File: config.mk
export PLATFORM = asap7
export DESIGN_NAME = key_strobe_multi
export DESIGN_NICKNAME = d
export VERILOG_FILES = /design/src/rtl/key_strobe_pkg.sv /design/src/rtl/key_strobe_chan.sv /design/src/rtl/key_strobe_multi.sv
export SDC_FILE = /design/constraint.sdc
export NUM_CORES = 1
export LEC_CHECK = 0
export BUFFER_PORTS_ARGS = -buffer_cell BUFx2_ASAP7_75t_R
export CORE_UTILIZATION = 50
export CORNER = TC
export CTS_CLUSTER_DIAMETER = 15
export CTS_CLUSTER_SIZE = 20
export DETAILED_ROUTE_END_ITERATION = 12
export PLACE_DENSITY = 0.76
export SETUP_SLACK_MARGIN = 40.0
export SLEW_MARGIN = 20
export SYNTH_ARGS = -nofsm -noshare
export SYNTH_HDL_FRONTEND = slang
export SYNTH_SLANG_ARGS = --single-unit
File: constraint.sdc
# times in ps, capacitances in fF
create_clock -name CLK -period 370 [get_ports CLK]
set_input_delay 37 -clock CLK [delete_from_list [all_inputs] [get_ports CLK]]
set_output_delay 37 -clock CLK [all_outputs]
set_load 0.5 [all_outputs]
File: src/rtl/key_strobe_pkg.sv
// Shared types and helpers for the multi-channel key strobe stretcher.
package key_strobe_pkg;

  localparam int MAX_CHANNELS = 16;

  // LOCKED is the all-zero encoding so reset lands there without a special case.
  typedef enum logic [2:0] {
    ST_LOCKED    = 3'd0,
    ST_IDLE      = 3'd1,
    ST_HOLD      = 3'd2,
    ST_RPT_DLY   = 3'd3,
    ST_RPT_PULSE = 3'd4,
    ST_RPT_GAP   = 3'd5
  } chan_state_e;

  function automatic int code_width(input int channels);
    return (channels <= 1) ? 1 : $clog2(channels);
  endfunction

  function automatic logic [3:0] lowest_set(input logic [MAX_CHANNELS-1:0] vec);
    logic [3:0] idx;
    idx = '0;
    for (int i = MAX_CHANNELS - 1; i >= 0; i--) begin
      if (vec[i]) idx = 4'(i);
    end
    return idx;
  endfunction

endpackage

File: src/rtl/key_strobe_chan.sv
// One key channel: stretches a held detect level into a fixed strobe, with
// optional typematic repeat pulses, and exposes the next strobe value.
module key_strobe_chan
  import key_strobe_pkg::*;
#(
  parameter int CNT_W        = 24,
  parameter int HOLD_CYCLES  = 10000000,
  parameter int REPEAT_DELAY = 5000000,
  parameter int PULSE_CYCLES = 1000000,
  parameter int REPEAT_GAP   = 2000000
) (
  input  logic CLK,
  input  logic RST_N,
  input  logic detect,
  input  logic repeat_en,
  output logic strobe,
  output logic strobe_next
);

  localparam longint CNT_LIM = longint'(1) << CNT_W;

  if (HOLD_CYCLES < 1 || longint'(HOLD_CYCLES) >= CNT_LIM ||
      REPEAT_DELAY < 1 || longint'(REPEAT_DELAY) >= CNT_LIM ||
      PULSE_CYCLES < 1 || longint'(PULSE_CYCLES) >= CNT_LIM ||
      REPEAT_GAP < 1 || longint'(REPEAT_GAP) >= CNT_LIM) begin : g_bad_cycles
    $error("key_strobe_chan: cycle parameters must be in 1..2^CNT_W-1");
  end

  localparam logic [CNT_W-1:0] HOLD_LD  = CNT_W'(HOLD_CYCLES - 1);
  localparam logic [CNT_W-1:0] DLY_LD   = CNT_W'(REPEAT_DELAY - 1);
  localparam logic [CNT_W-1:0] PULSE_LD = CNT_W'(PULSE_CYCLES - 1);
  localparam logic [CNT_W-1:0] GAP_LD   = CNT_W'(REPEAT_GAP - 1);

  chan_state_e      r_state, w_state_nxt;
  logic [CNT_W-1:0] r_cnt, w_cnt_nxt;
  logic             r_strobe, w_strobe_nxt;
  logic             w_cnt_zero;

  assign w_cnt_zero  = (r_cnt == '0);
  assign strobe      = r_strobe;
  assign strobe_next = w_strobe_nxt;

  // NOTE: state is updated with non-blocking assignments so every register
  // samples the pre-edge values; reset forces LOCKED so a key held through
  // reset must be released before it can strobe.
  always_ff @(posedge CLK or negedge RST_N) begin
    if (!RST_N) begin
      r_state  <= ST_LOCKED;
      r_cnt    <= '0;
      r_strobe <= 1'b0;
    end else begin
      r_state  <= w_state_nxt;
      r_cnt    <= w_cnt_nxt;
      r_strobe <= w_strobe_nxt;
    end
  end

  // NOTE: every combinational output gets a default first, so no path can
  // leave one unassigned and infer a latch.
  always_comb begin
    w_state_nxt  = r_state;
    w_cnt_nxt    = r_cnt;
    w_strobe_nxt = r_strobe;
    if (!detect) begin
      w_state_nxt  = ST_IDLE;
      w_strobe_nxt = 1'b0;
    end else begin
      case (r_state)
        ST_IDLE: begin
          w_state_nxt  = ST_HOLD;
          w_cnt_nxt    = HOLD_LD;
          w_strobe_nxt = 1'b1;
        end
        ST_HOLD: begin
          if (!w_cnt_zero) begin
            w_cnt_nxt = r_cnt - CNT_W'(1);
          end else begin
            w_strobe_nxt = 1'b0;
            if (repeat_en) begin
              w_state_nxt = ST_RPT_DLY;
              w_cnt_nxt   = DLY_LD;
            end else begin
              w_state_nxt = ST_LOCKED;
            end
          end
        end
        ST_LOCKED: w_strobe_nxt = 1'b0;
        ST_RPT_DLY, ST_RPT_PULSE, ST_RPT_GAP: begin
          if (!repeat_en) begin
            w_state_nxt  = ST_LOCKED;
            w_strobe_nxt = 1'b0;
          end else if (!w_cnt_zero) begin
            w_cnt_nxt = r_cnt - CNT_W'(1);
          end else if (r_state == ST_RPT_PULSE) begin
            w_state_nxt  = ST_RPT_GAP;
            w_cnt_nxt    = GAP_LD;
            w_strobe_nxt = 1'b0;
          end else begin
            w_state_nxt  = ST_RPT_PULSE;
            w_cnt_nxt    = PULSE_LD;
            w_strobe_nxt = 1'b1;
          end
        end
        default: begin
          w_state_nxt  = ST_LOCKED;
          w_strobe_nxt = 1'b0;
        end
      endcase
    end
  end

endmodule

File: src/rtl/key_strobe_multi.sv
// Multi-channel key strobe stretcher with a registered priority event encoder
// reporting which channel's strobe rose on each cycle.
module key_strobe_multi
  import key_strobe_pkg::*;
#(
  parameter int CHANNELS     = 4,
  parameter int CNT_W        = 24,
  parameter int HOLD_CYCLES  = 10000000,
  parameter int REPEAT_DELAY = 5000000,
  parameter int PULSE_CYCLES = 1000000,
  parameter int REPEAT_GAP   = 2000000,
  localparam int CODE_W      = code_width(CHANNELS)
) (
  input  logic                CLK,
  input  logic                RST_N,
  input  logic [CHANNELS-1:0] detect,
  input  logic                repeat_en,
  output logic [CHANNELS-1:0] strobe,
  output logic                key_valid,
  output logic [CODE_W-1:0]   key_code,
  output logic                key_multi
);

  if (CHANNELS < 1 || CHANNELS > MAX_CHANNELS) begin : g_bad_channels
    $error("key_strobe_multi: CHANNELS must be in 1..16");
  end

  logic [CHANNELS-1:0]     w_strobe, w_strobe_nxt, w_rise;
  logic [MAX_CHANNELS-1:0] w_rise_pad;
  logic                    r_key_valid, r_key_multi;
  logic [CODE_W-1:0]       r_key_code;

  for (genvar g = 0; g < CHANNELS; g++) begin : g_chan
    key_strobe_chan #(
      .CNT_W       (CNT_W),
      .HOLD_CYCLES (HOLD_CYCLES),
      .REPEAT_DELAY(REPEAT_DELAY),
      .PULSE_CYCLES(PULSE_CYCLES),
      .REPEAT_GAP  (REPEAT_GAP)
    ) u_chan (
      .CLK        (CLK),
      .RST_N      (RST_N),
      .detect     (detect[g]),
      .repeat_en  (repeat_en),
      .strobe     (w_strobe[g]),
      .strobe_next(w_strobe_nxt[g])
    );
  end

  // Rise is taken from the next strobe so the registered event lines up with the strobe edge.
  assign w_rise     = w_strobe_nxt & ~w_strobe;
  assign w_rise_pad = MAX_CHANNELS'(w_rise);

  always_ff @(posedge CLK or negedge RST_N) begin
    if (!RST_N) begin
      r_key_valid <= 1'b0;
      r_key_code  <= '0;
      r_key_multi <= 1'b0;
    end else begin
      r_key_valid <= |w_rise;
      r_key_multi <= ($countones(w_rise) > 1);
      if (|w_rise) r_key_code <= CODE_W'(lowest_set(w_rise_pad));
    end
  end

  assign strobe    = w_strobe;
  assign key_valid = r_key_valid;
  assign key_code  = r_key_code;
  assign key_multi = r_key_multi;

endmodule

File: asap7_excerpts/config.mk
# Excerpt of asap7/config.mk
# A value set with ?= is a default, which the design's own settings replace.
export DONT_USE_CELLS          = *x1p*_ASAP7* *xp*_ASAP7*
export DONT_USE_CELLS          += SDF* ICG*
export PLACE_DENSITY ?= 0.60
export MIN_ROUTING_LAYER       ?= M2
export MIN_CLK_ROUTING_LAYER   ?= M4
export MAX_ROUTING_LAYER       ?= M7
File: asap7_excerpts/tech.lef
# Excerpt of asap7/lef/asap7_tech_1x_201209.lef
LAYER M1
  TYPE ROUTING ;
  DIRECTION VERTICAL ;
  PITCH 0.036 ;
  WIDTH 0.018 ;
END M1
LAYER M2
  TYPE ROUTING ;
  DIRECTION HORIZONTAL ;
  WIDTH 0.018 ;
  PITCH 0.045 0.036 ;
END M2
LAYER M3
  TYPE ROUTING ;
  DIRECTION VERTICAL ;
  PITCH 0.036 ;
  WIDTH 0.018 ;
END M3
LAYER M4
  TYPE ROUTING ;
  DIRECTION HORIZONTAL ;
  PITCH 0.048 ;
  WIDTH 0.024 ;
END M4
LAYER M5
  TYPE ROUTING ;
  DIRECTION VERTICAL ;
  PITCH 0.048 ;
  WIDTH 0.024 ;
END M5
LAYER M6
  TYPE ROUTING ;
  DIRECTION HORIZONTAL ;
  PITCH 0.064 ;
  WIDTH 0.032 ;
END M6
LAYER M7
  TYPE ROUTING ;
  DIRECTION VERTICAL ;
  PITCH 0.064 ;
  WIDTH 0.032 ;
  TYPE ROUTING ;
  DIRECTION VERTICAL ;
END M7
# Excerpt of asap7/lef/asap7sc7p5t_28_R_1x_220121a.lef
SITE asap7sc7p5t
  CLASS CORE ;
  SIZE 0.054 BY 0.270 ;
END asap7sc7p5t
File: asap7_excerpts/setRC.tcl
# Excerpt of asap7/setRC.tcl
# Resistance in kohm and capacitance in fF, per um of wire. Final timing uses extracted values instead.
set_layer_rc -layer M2 -resistance 4.62311E-02 -capacitance 1.84542E-01
set_layer_rc -layer M3 -resistance 3.63251E-02 -capacitance 1.53955E-01
set_layer_rc -layer M4 -resistance 2.03083E-02 -capacitance 1.89434E-01
set_layer_rc -layer M5 -resistance 1.93005E-02 -capacitance 1.71593E-01
set_layer_rc -layer M6 -resistance 1.18619E-02 -capacitance 1.76146E-01
set_layer_rc -layer M7 -resistance 1.25311E-02 -capacitance 1.47030E-01
set_wire_rc -signal -resistance 3.23151E-02 -capacitance 1.73323E-01
set_wire_rc -clock -resistance 5.13971E-02 -capacitance 1.44549E-01
File: asap7_excerpts/cells.lib
/* Parts of the Liberty data used for synthesis and timing (excerpt, values as in the source).
   Cells: for some kinds of gate, the type with the most instances after synthesis. It also covers
   part of the worst setup path after layout. Some of that path's arcs have their delay table, in
   full. The other tables are samples, cut to their first index points. Units and nominal
   conditions, the same in each file, are given once. Other cells, attributes and tables are
   omitted. */
/* asap7/lib/NLDM/asap7sc7p5t_AO_RVT_TT_nldm_211120.lib.gz */
library (asap7sc7p5t_AO_RVT_TT_nldm_211120) {
  delay_model : table_lookup;
  capacitive_load_unit (1,ff);
  leakage_power_unit : "1pW";
  time_unit : "1ps";
  voltage_unit : "1V";
  input_threshold_pct_fall : 50;
  input_threshold_pct_rise : 50;
  nom_temperature : 25;
  nom_voltage : 0.7;
  output_threshold_pct_fall : 50;
  output_threshold_pct_rise : 50;
  slew_lower_threshold_pct_fall : 10;
  slew_lower_threshold_pct_rise : 10;
  slew_upper_threshold_pct_fall : 90;
  slew_upper_threshold_pct_rise : 90;
  operating_conditions (PVT_0P7V_25C) {
    process : 1;
    temperature : 25;
    voltage : 0.7;
  }
  lu_table_template (delay_template_7x7_x1) {
    variable_1 : input_net_transition;
    variable_2 : total_output_net_capacitance;
  }
  cell (AOI211x1_ASAP7_75t_R) {
    area : 0.17496;
    pin (Y) {
      direction : output;
      function : "(!A1 * !B * !C) + (!A2 * !B * !C)";
      max_capacitance : 46.08;
      timing () {
        related_pin : "A1";
        timing_sense : negative_unate;
        timing_type : combinational;
        cell_fall (delay_template_7x7_x1) {
          index_1 ("5, 10, 20, 40, 80, 160, 320");
          index_2 ("0.72, 1.44, 2.88, 5.76, 11.52, 23.04, 46.08");
          values ( \
            "14.3336, 18.5978, 26.9486, 43.4307, 76.2349, 141.648, 272.368", \
            "15.4873, 19.7768, 28.1472, 44.5966, 77.4266, 142.816, 273.538", \
            "17.8272, 22.1262, 30.5335, 47.0603, 79.7751, 145.144, 275.798", \
            "21.9207, 26.6168, 35.3856, 51.9213, 84.6802, 150.15, 280.633", \
            "28.1462, 33.9003, 43.6982, 61.5834, 94.1099, 159.338, 290.361", \
            "37.4555, 44.6238, 56.7096, 77.6591, 113.594, 178.876, 310.113", \
            "50.8694, 60.2227, 75.7147, 102.313, 145.036, 217.851, 348.835" \
          );
        }
      }
    }
    pin (A1) {
      direction : input;
      capacitance : 0.821352;
      rise_capacitance : 0.813361;
      fall_capacitance : 0.821352;
    }
    pin (A2) {
      direction : input;
      capacitance : 0.905058;
      rise_capacitance : 0.889274;
      fall_capacitance : 0.905058;
    }
    pin (B) {
      direction : input;
      capacitance : 0.880672;
      rise_capacitance : 0.866963;
      fall_capacitance : 0.880672;
    }
    pin (C) {
      direction : input;
      capacitance : 0.96419;
      rise_capacitance : 0.96419;
      fall_capacitance : 0.96351;
    }
  }
}
/* asap7/lib/NLDM/asap7sc7p5t_INVBUF_RVT_TT_nldm_220122.lib.gz */
library (asap7sc7p5t_INVBUF_RVT_TT_nldm_211120) {
  lu_table_template (delay_template_7x7_x1) {
    variable_1 : input_net_transition;
    variable_2 : total_output_net_capacitance;
  }
  cell (BUFx6f_ASAP7_75t_R) {
    area : 0.1458;
    pin (Y) {
      direction : output;
      function : "A";
      max_capacitance : 184.32;
      timing () {
        related_pin : "A";
        timing_sense : positive_unate;
        timing_type : combinational;
        cell_rise (delay_template_7x7_x1) {
          index_1 ("5, 10, 20, 40, 80, 160, 320");
          index_2 ("2.88, 5.76, 11.52, 23.04, 46.08, 92.16, 184.32");
          values ( \
            "14.6889, 17.1104, 21.3629, 29.3102, 44.8283, 75.684, 137.297", \
            "16.4199, 18.8364, 23.095, 31.0416, 46.5694, 77.4367, 139.047", \
            "19.7255, 22.1322, 26.3731, 34.3126, 49.7557, 80.5637, 142.182", \
            "24.7103, 27.1907, 31.4782, 39.4574, 54.9336, 85.8037, 147.427", \
            "31.5073, 34.1041, 38.4662, 46.4557, 61.9693, 92.7839, 154.335", \
            "40.4254, 43.3018, 47.886, 55.9021, 71.342, 102.21, 164.215", \
            "51.7087, 55.0676, 60.1395, 68.4044, 83.7605, 114.497, 176.085" \
          );
        }
      }
    }
    pin (A) {
      direction : input;
      capacitance : 1.20287;
      rise_capacitance : 1.20169;
      fall_capacitance : 1.20287;
    }
  }
  cell (INVx1_ASAP7_75t_R) {
    area : 0.04374;
    leakage_power () {
      value : 51.1588;
    }
    pin (Y) {
      direction : output;
      function : "!A";
      max_capacitance : 46.08;
    }
    pin (A) {
      direction : input;
      capacitance : 0.619928;
      rise_capacitance : 0.619928;
      fall_capacitance : 0.619647;
    }
  }
}
/* asap7/lib/NLDM/asap7sc7p5t_OA_RVT_TT_nldm_211120.lib.gz */
library (asap7sc7p5t_OA_RVT_TT_nldm_211120) {
  lu_table_template (delay_template_7x7_x1) {
    variable_1 : input_net_transition;
    variable_2 : total_output_net_capacitance;
  }
  cell (OAI21x1_ASAP7_75t_R) {
    area : 0.11664;
    pin (Y) {
      direction : output;
      function : "(!A1 * !A2) + (!B)";
      max_capacitance : 46.08;
      timing () {
        related_pin : "A2";
        timing_sense : negative_unate;
        timing_type : combinational;
        cell_rise (delay_template_7x7_x1) {
          index_1 ("5, 10, 20, 40, 80, 160, 320");
          index_2 ("0.72, 1.44, 2.88, 5.76, 11.52, 23.04, 46.08");
          values ( \
            "10.3322, 13.1683, 18.7966, 29.9517, 52.2451, 96.7766, 185.788", \
            "11.6909, 14.5349, 20.1832, 31.3675, 53.6559, 98.1501, 187.188", \
            "14.1583, 17.2087, 22.8561, 34.0502, 56.3046, 100.952, 189.98", \
            "17.7709, 21.4119, 27.9083, 39.3948, 61.8334, 106.403, 195.057", \
            "22.9054, 27.3503, 35.5232, 49.1045, 72.5953, 117.166, 206.036", \
            "29.9966, 36.0839, 46.4939, 63.1631, 91.4179, 138.746, 228.205", \
            "40.5997, 48.6266, 61.9226, 83.4973, 119.041, 175.968, 270.975" \
          );
        }
      }
    }
    pin (A1) {
      direction : input;
      capacitance : 1.1124;
      rise_capacitance : 1.1124;
      fall_capacitance : 1.09705;
    }
    pin (A2) {
      direction : input;
      capacitance : 0.952497;
      rise_capacitance : 0.952497;
      fall_capacitance : 0.952422;
    }
    pin (B) {
      direction : input;
      capacitance : 1.25069;
      rise_capacitance : 1.24855;
      fall_capacitance : 1.25069;
    }
  }
}
/* asap7/lib/NLDM/asap7sc7p5t_SEQ_RVT_TT_nldm_220123.lib */
library (asap7sc7p5t_SEQ_RVT_TT_nldm_220123) {
  power_lut_template (passive_power_template_7x1) {
    variable_1 : input_transition_time;
  }
  cell (DFFASRHQNx1_ASAP7_75t_R) {
    area : 0.37908;
    leakage_power () {
      value : 288.555;
    }
    pin (QN) {
      direction : output;
      function : "IQN";
      max_capacitance : 46.08;
    }
    pin (CLK) {
      direction : input;
      capacitance : 0.462899;
      rise_capacitance : 0.462899;
      fall_capacitance : 0.461096;
      internal_power () {
        when : "(!D * !RESETN * !SETN * !QN)";
        rise_power (passive_power_template_7x1) {
          index_1 ("5, 10");
          values ( \
            "0.267014, 0.264108" \
          );
        }
      }
    }
    pin (D) {
      direction : input;
      capacitance : 0.561679;
      rise_capacitance : 0.561679;
      fall_capacitance : 0.558755;
    }
    pin (RESETN) {
      direction : input;
      capacitance : 0.73979;
      rise_capacitance : 0.73979;
      fall_capacitance : 0.737324;
    }
    pin (SETN) {
      direction : input;
      capacitance : 1.07945;
      rise_capacitance : 1.07724;
      fall_capacitance : 1.07945;
    }
    ff (IQN,IQNN) {
      clear : "!SETN";
      clocked_on : "CLK";
      next_state : "!D";
      preset : "!RESETN";
    }
  }
}
/* asap7/lib/NLDM/asap7sc7p5t_SIMPLE_RVT_TT_nldm_211120.lib.gz */
library (asap7sc7p5t_SIMPLE_RVT_TT_nldm_211120) {
  power_lut_template (power_template_7x7_x1) {
    variable_1 : input_transition_time;
    variable_2 : total_output_net_capacitance;
  }
  cell (AND3x1_ASAP7_75t_R) {
    area : 0.08748;
    leakage_power () {
      value : 100.76;
    }
    pin (Y) {
      direction : output;
      function : "(A * B * C)";
      max_capacitance : 46.08;
      internal_power () {
        related_pin : "C";
        rise_power (power_template_7x7_x1) {
          index_1 ("5, 10, 20");
          index_2 ("0.72, 1.44");
          values ( \
            "0.0961498, 0.100344", \
            "0.092988, 0.09699", \
            "0.0883267, 0.0919577" \
          );
        }
      }
    }
    pin (A) {
      direction : input;
      capacitance : 0.589755;
      rise_capacitance : 0.589102;
      fall_capacitance : 0.589755;
    }
    pin (B) {
      direction : input;
      capacitance : 0.553015;
      rise_capacitance : 0.553015;
      fall_capacitance : 0.541101;
    }
    pin (C) {
      direction : input;
      capacitance : 0.55229;
      rise_capacitance : 0.55229;
      fall_capacitance : 0.539277;
    }
  }
}
=== Word-level counts from Yosys, hierarchy flattened ===
Index checks and enable logic that the tools add are counted.

* Register bits after elaboration: 116
* Input bits: 7
* Output and inout bits: 8
* Logic and storage cells: 164

* Add/subtract/negate cells: 7
* Magnitude comparators: 1
* Equality and inequality tests: 40
* Multiplexer cells: 74
* Bitwise operators: 2
* Reduce and logical (&&, ||, !) cells: 25

{| class="wikitable"
|+ Operators with widths
! cell !! count
|-
| $mux W24 || 13
|-
| $pmux W24 S3 || 4
|-
| $logic_not A24 Y1 || 4
|-
| $sub A24 B1 Y24 const B || 4
|-
| $mux W21 || 4
|-
| $mux W3 || 16
|-
| $pmux W3 S4 || 4
|-
| $eq A3 B2 Y1 const B || 8
|-
| $eq A3 B3 Y1 const B || 8
|-
| $mux W1 || 24
|-
| $ne A2 B2 Y1 const B || 8
|-
| $ne A4 B3 Y1 const B || 4
|-
| $reduce_and A4 Y1 || 4
|-
| $eq A3 B1 Y1 const B || 4
|-
| $logic_not A3 Y1 || 4
|-
| $ne A3 B2 Y1 const B || 4
|-
| $ne A3 B3 Y1 const B || 4
|-
| $pmux W1 S3 || 4
|-
| $reduce_and A3 Y1 || 4
|-
| $reduce_bool A3 Y1 || 4
|-
| $reduce_or A3 Y1 || 4
|-
| $mux W2 || 5
|-
| $add A1 B1 Y2 || 2
|-
| $and A4 B4 Y4 || 1
|-
| other kinds (4) || 4
|}

=== Logic depth before layout (Yosys ltp) ===
* Word-level depth: 11
* Gate-level depth with buffers: 9
* Mapped depth without buffers: 6

=== Hierarchy ===
From an unflattened synthesis, not the netlist that was laid out.

* Cell total of the unflattened synthesis: 875
* Area, all modules: 119.993 sq um

{| class="wikitable"
|+ Modules (own cells, without submodules)
! module !! instances !! cells each !! area each (sq um) !! sequential area each (sq um)
|-
| key_strobe_chan (g_chan[0].u_chan ...) || 3 || 215 || 29.539 || 10.614
|-
| key_strobe_chan (g_chan[3].u_chan) || 1 || 203 || 27.921 || 10.614
|-
| key_strobe_multi || 1 || 27 || 3.455 || 1.516
|}

=== Least setup slack after synthesis ===
No wires, ideal clock.

* Kind: register to register
* From: register g_chan[3].u_chan.r_cnt[1]
* To: register g_chan[3].u_chan.r_cnt[15]
* Setup time: 27.6 ps
* Data arrival time: 318.8 ps
* Data required time: 342.4 ps
* Path slack: 23.6 ps
* Cell stages (with the launch flop): 9
* Path buffers: 2
* Clock period less this slack: 346.4 ps
* Path through: DFFASRHQNx1 AND3x1 BUFx3 AND3x1 AO21x1 AO221x1 BUFx3 NOR2x1 AOI22x1

* Longest elaborated chain between the ends: 4
* Elaborated cells on any way between the ends: 8
* Classes of those cells: add/sub (1); eq/ne (1); mux (4); reduce/logical (2)

{| class="wikitable"
|+ RTL lines
! element !! line !! RTL
|-
| from (decl) || key_strobe_chan.sv:35 || <nowiki>logic [CNT_W-1:0] r_cnt, w_cnt_nxt;</nowiki>
|-
| from (signal assigned) || key_strobe_chan.sv:53 || <nowiki>r_cnt <= w_cnt_nxt;</nowiki>
|-
| $sub A24 B1 Y24 or $logic_not A24 Y1 (tied branches) || key_strobe_chan.sv:76, key_strobe_chan.sv:93, key_strobe_chan.sv:39 ||
|-
| $mux W24 || key_strobe_chan.sv:92 || <nowiki>end else if (!w_cnt_zero) begin</nowiki>
|-
| $mux W24 || key_strobe_chan.sv:89 || <nowiki>if (!repeat_en) begin</nowiki>
|-
| $pmux W24 S3 || key_strobe_chan.sv:68 || <nowiki>case (r_state)</nowiki>
|}

Parallel ways exist; a longest one is shown, timed or not. The select of a mux whose other input is x is not followed.
A chain may end at the register's enable or synchronous reset.

=== Worst setup path after layout ===
* From: register g_chan[1].u_chan.r_cnt[1]
* To: register g_chan[1].u_chan.r_cnt[6]

* Longest elaborated chain between the ends: 4
* Elaborated cells on any way between the ends: 8
* Classes of those cells: add/sub (1); eq/ne (1); mux (4); reduce/logical (2)

{| class="wikitable"
|+ RTL lines
! element !! line
|-
| from (decl) || key_strobe_chan.sv:35
|-
| from (signal assigned) || key_strobe_chan.sv:53
|-
| $sub A24 B1 Y24 or $logic_not A24 Y1 (tied branches) || key_strobe_chan.sv:76, key_strobe_chan.sv:93, key_strobe_chan.sv:39
|-
| $mux W24 || key_strobe_chan.sv:92
|-
| $mux W24 || key_strobe_chan.sv:89
|-
| $pmux W24 S3 || key_strobe_chan.sv:68
|}

Parallel ways exist; a longest one is shown, timed or not. The select of a mux whose other input is x is not followed.

=== Cells and area after synthesis, for the excerpt's cell types ===
{| class="wikitable"
|+ Cells by type
! cell !! count !! area of all instances (sq um)
|-
| DFFASRHQNx1 || 116 || 43.973
|-
| INVx1 || 92 || 4.024
|-
| AND3x1 || 77 || 6.736
|-
| OAI21x1 || 40 || 4.666
|-
| AOI211x1 || 7 || 1.225
|-
| BUFx6f || 2 || 0.292
|-
| other types (35) || 520 || 56.395
|-
| total || 854 || 117.311
|}

=== Cell delays on the worst setup path of the routed design ===
Loads are pin plus wire capacitance. Wire resistance can move a delay away from a plain table lookup.

* Kind: register to register
* Launch clock arrival: 82.8 ps

{| class="wikitable"
|+ Arcs
! cell !! timing arc !! edges !! input wire delay (ps) !! input transition (ps) !! fanout !! load (fF) !! cell delay (ps) !! arrival at the output (ps)
|-
| DFFASRHQNx1 || CLK to QN || rise to rise || 0.0 || 13.9 || 3 || 2.71 || 66.9 || 149.7
|-
| AND5x2 || C to Y || rise to rise || 0.4 || 38.3 || 4 || 3.29 || 49.0 || 199.1
|-
| AND5x2 || A to Y || rise to rise || 0.5 || 24.7 || 5 || 4.66 || 42.9 || 242.4
|-
| AOI211x1 || A1 to Y || rise to fall || 0.8 || 31.4 || 3 || 2.72 || 32.3 || 275.5
|-
| BUFx3 || A to Y || fall to fall || 0.2 || 46.5 || 2 || 2.45 || 31.1 || 306.9
|-
| OAI21x1 || A2 to Y || fall to rise || 0.3 || 11.8 || 1 || 1.29 || 14.4 || 321.6
|-
| BUFx6f || A to Y || rise to rise || 0.1 || 20.8 || 7 || 7.03 || 22.8 || 344.5
|-
| BUFx3 || A to Y || rise to rise || 1.6 || 16.1 || 4 || 3.38 || 22.0 || 368.1
|-
| AO21x1 || B to Y || rise to rise || 0.4 || 14.7 || 2 || 2.62 || 24.7 || 393.2
|-
| AOI22x1 || A2 to Y || rise to fall || 0.2 || 27.7 || 1 || 0.87 || 14.1 || 407.5
|}

* Data arrival time: 407.7 ps
* Data required time: 445.7 ps
* Path slack: 38.0 ps

==> results.md <==
* Final estimated routing congestion in global placement at 0.589
* DR vias at 9,126
* Top-area cell type share of the netlist area at 0.375
* Vias in the first global route at 8,044
* FF-to-FF Start: g_chan[1].u_chan.r_cnt[1]$_DFFE_PN0P_
* Max Slew Vio Count at 0
* Fin crit period at 332 ps
* WS Path Type: flop to flop
* Critical path buffers and inverters at 3
* Vert. Die Dim at 17.3 um
* Share of the yosys chip area belonging to registers at 0.375
* Area of the multi-input gates at 66.6 um2
* Die ar. at 300 um2
* Worst skew pair latency at 84 ps
* Syn Area/Cell at 0.137 um2
* Worst path depth at 9
* Post-DRT Antenna Nets at 0
* First-pass DRT Iterations at 5
* Per-cell routed wire length at 2.01 um
* Min-Delay Path Class: input port to flop
* Netlist cell types at 41
* Total Nets Final at 1,081
* Async set or reset register ratio after synthesis at 1.00
* Worst hold stages at 3
* Fin. Hold Viols at 0
* Largest net degree at the start of global routing at 52
* IO buf count at 14
* Sequential cell area at 44.0 um2
* CTS HTree Levels at 4
* Drt initial violations at 277
* Cells after synthesis at 854
* Post-DP HPWL at 1660 um
* First-pass GRT wire length at 3890 um
* Finish-stage setup viols at 0
* Syn-to-layout area delta at 18.7%
* P per Cell Area at 6680 nW/um2
* Flops & latches, synth at 116
* Clock buffer depth at 2
* Post-Syn Area at 117 um2
* Hold Path Origin: detect[2]
* Share of layout cells above drive strength 1 at 0.321
* Total power at 929 uW
* Max VDD drop at 3.30 mV
* R2R depth at 9
* Synth area leaders: DFFASRHQNx1 (37%), AND3x1 (5.7%), AO21x1 (4.9%)
* Critical-path top delay cell: DFFASRHQNx1
* CP required at 446 ps
* Clk root buf: BUFx4
* Status: finished clean
* CTS tree: built
* GRT Overall Usage at 0.0970
* Crit. Startpoint: g_chan[1].u_chan.r_cnt[1]$_DFFE_PN0P_
* Post-synth top area cell: DFFASRHQNx1
* Layout fillers at 1,196
* Tcrit/Tclk final at 0.897
* Skew final at 5.25 ps
* Worst Path Arrival at 408 ps
* Synth warnings at 1
* TritonCTS buffer count at 17
* Initial Util at 0.508
* Critical Path Max Stage Delay at 67 ps
* Clock-pin slew on the worst setup and hold paths at 15 ps
* I/O pin count at 15
* DRC viols at 0
* Main flop type after synthesis: DFFASRHQNx1
* Die W at 17.3 um
* Grt total ovfl at 0
* FMAX at 3010 MHz
* RSZ-0062 raised after global routing: true
* Max Cap Violations at 0
* Critical-path cell list: AND5x2 > AND5x2 > AOI211x1 > BUFx3 > OAI21x1 > BUFx6f > BUFx3 > AO21x1 > AOI22x1
* Critical path peak fanout at 7
* Startpoint types: flop
* Delay-heaviest family, CP: simple AND/OR/NAND/NOR gates
* Wirelength, routed at 2410 um
* Leakage at 115 nW
* Worst slew margin at 0.484
* CP Capture Type: flop
* N_diodes at 0
* TNS Setup at 0 ps
* Routed vias/inst at 7.62
* Rows at 56
* Tightest Pin Transition at 165 ps
* CTS Sinks at 116
* Core Box Area at 231 um2
## flip-flops by register name, indices dropped and copies added, names as in the netlist
name                   cells
key_multi                  1
g_chan.u_chan.strobe       4
g_chan.u_chan.r_cnt       96
key_code                   2
g_chan.u_chan.r_state     12
key_valid                  1
## cell usage after synthesis (2+ instances only)
cell type    count
AND3x1          77
DFFASRHQNx1    116
BUFx3           10
AND5x2           6
AND5x1          20
OR5x1            2
AND4x1          35
OR4x1            2
OR3x1           17
OR2x2           12
AO211x2          3
AO22x1           6
AOI22x1         21
XNOR2x2          8
AO221x1          8
NAND2x1         45
BUFx6f           2
AO31x2           5
OAI22x1         15
OA21x2          36
OA22x2           8
OA211x2         31
AOI211x1         7
AO32x1          12
NOR2x1          18
AOI21x1         27
AO21x1          66
AND2x2          54
INVx1           92
BUFx2           33
XOR2x2           4
NOR3x1           2
NAND3x1          7
OAI21x1         40
## stage by stage
| step | instances | hold slack, ps | instance area (um2) | utilization | worst slack [ps] |
|---|---|---|---|---|---|
| 6_report | 1197 | 6.79 | 139 | 0.603 | 38.0 |
| 3_5_place_dp | 1112 | 56.8 | 129 | 0.558 | 13.2 |
| 2_1_floorplan | 969 | 15.8 | 123 | - | 34.5 |
| 4_1_cts | 1172 | 3.58 | 137 | 0.592 | 39.8 |
| 3_3_place_gp | 1112 | 56.5 | 129 | 0.558 | 19.1 |
| 5_1_grt | 1197 | 5.25 | 139 | 0.603 | 36.1 |
## report_power, final
group | internal [mW] | total, mW | leakage (nW) | switching, mW
combinational | 0.0903 | 0.211 | 87.6 | 0.121
clock | 0.248 | 0.409 | 7.04 | 0.161
sequential | 0.297 | 0.309 | 20.4 | 0.0128
## layer usage
metal  track usage  wire length (um)
M5          0.0188                37
M6               0                 0
M7               0                 0
M2           0.239               903
M3           0.198              1230
M4          0.0188               241
## cells by family after synthesis
group | synth area share
and+or+nand+nor | 0.249
other | 0.000373
DFF | 0.375
buffers and inverters | 0.0657
AOI/OAI and AO/OA | 0.293
xor gates and xnor gates | 0.0164
## repair_timing
item,CTS,global route
endpoints found under the hold margin,48,0
gates resized for setup,12,8
endpoints found under the setup margin,61,42
gates cloned,2,1
pin swaps,5,8
setup buffers,19,24
hold buffers,9,0
## worst paths after layout
kind	to	slack (ps)
min in group asynchronous	g_chan[0].u_chan.r_cnt[16]$_DFFE_PN0P_	10
min	g_chan[2].u_chan.r_cnt[18]$_DFFE_PN0P_	7
max reg2reg	g_chan[1].u_chan.r_cnt[6]$_DFFE_PN0P_	38
max	g_chan[1].u_chan.r_cnt[6]$_DFFE_PN0P_	38
min reg2reg	g_chan[2].u_chan.r_cnt[19]$_DFFE_PN0P_	56
max in group asynchronous	g_chan[3].u_chan.r_cnt[3]$_DFFE_PN0P_	289
## placed cells by master, fill, tap and decap left out, types with 27 or more instances in the layout
master and count:
INVx1 92, BUFx3 100, OA211x2 31, AO21x1 65, AOI21x1 27, DFFASRHQNx1 116
AND3x1 74, OAI21x1 41, AND4x1 28, AND2x2 54, TIEHIx1 116, OA21x2 36
NAND2x1 45
## tightest hold or removal path, delay by kind of cell
kind	cells	cell delay, ps
AOI/OAI and AO/OA	1	22
buffers and inverters	2	44
## layout make-up
class,count,share of cell area
sequential,116,0.316
tie,116,0.0364
clock buffer,23,0.0314
inverter,92,0.0289
timing repair buffer,129,0.0815
clock inverter,7,0.00398
tap,112,0.0235
multi-input combinational,602,0.478
No activity file was read; power rests on OpenSTA's default activity.
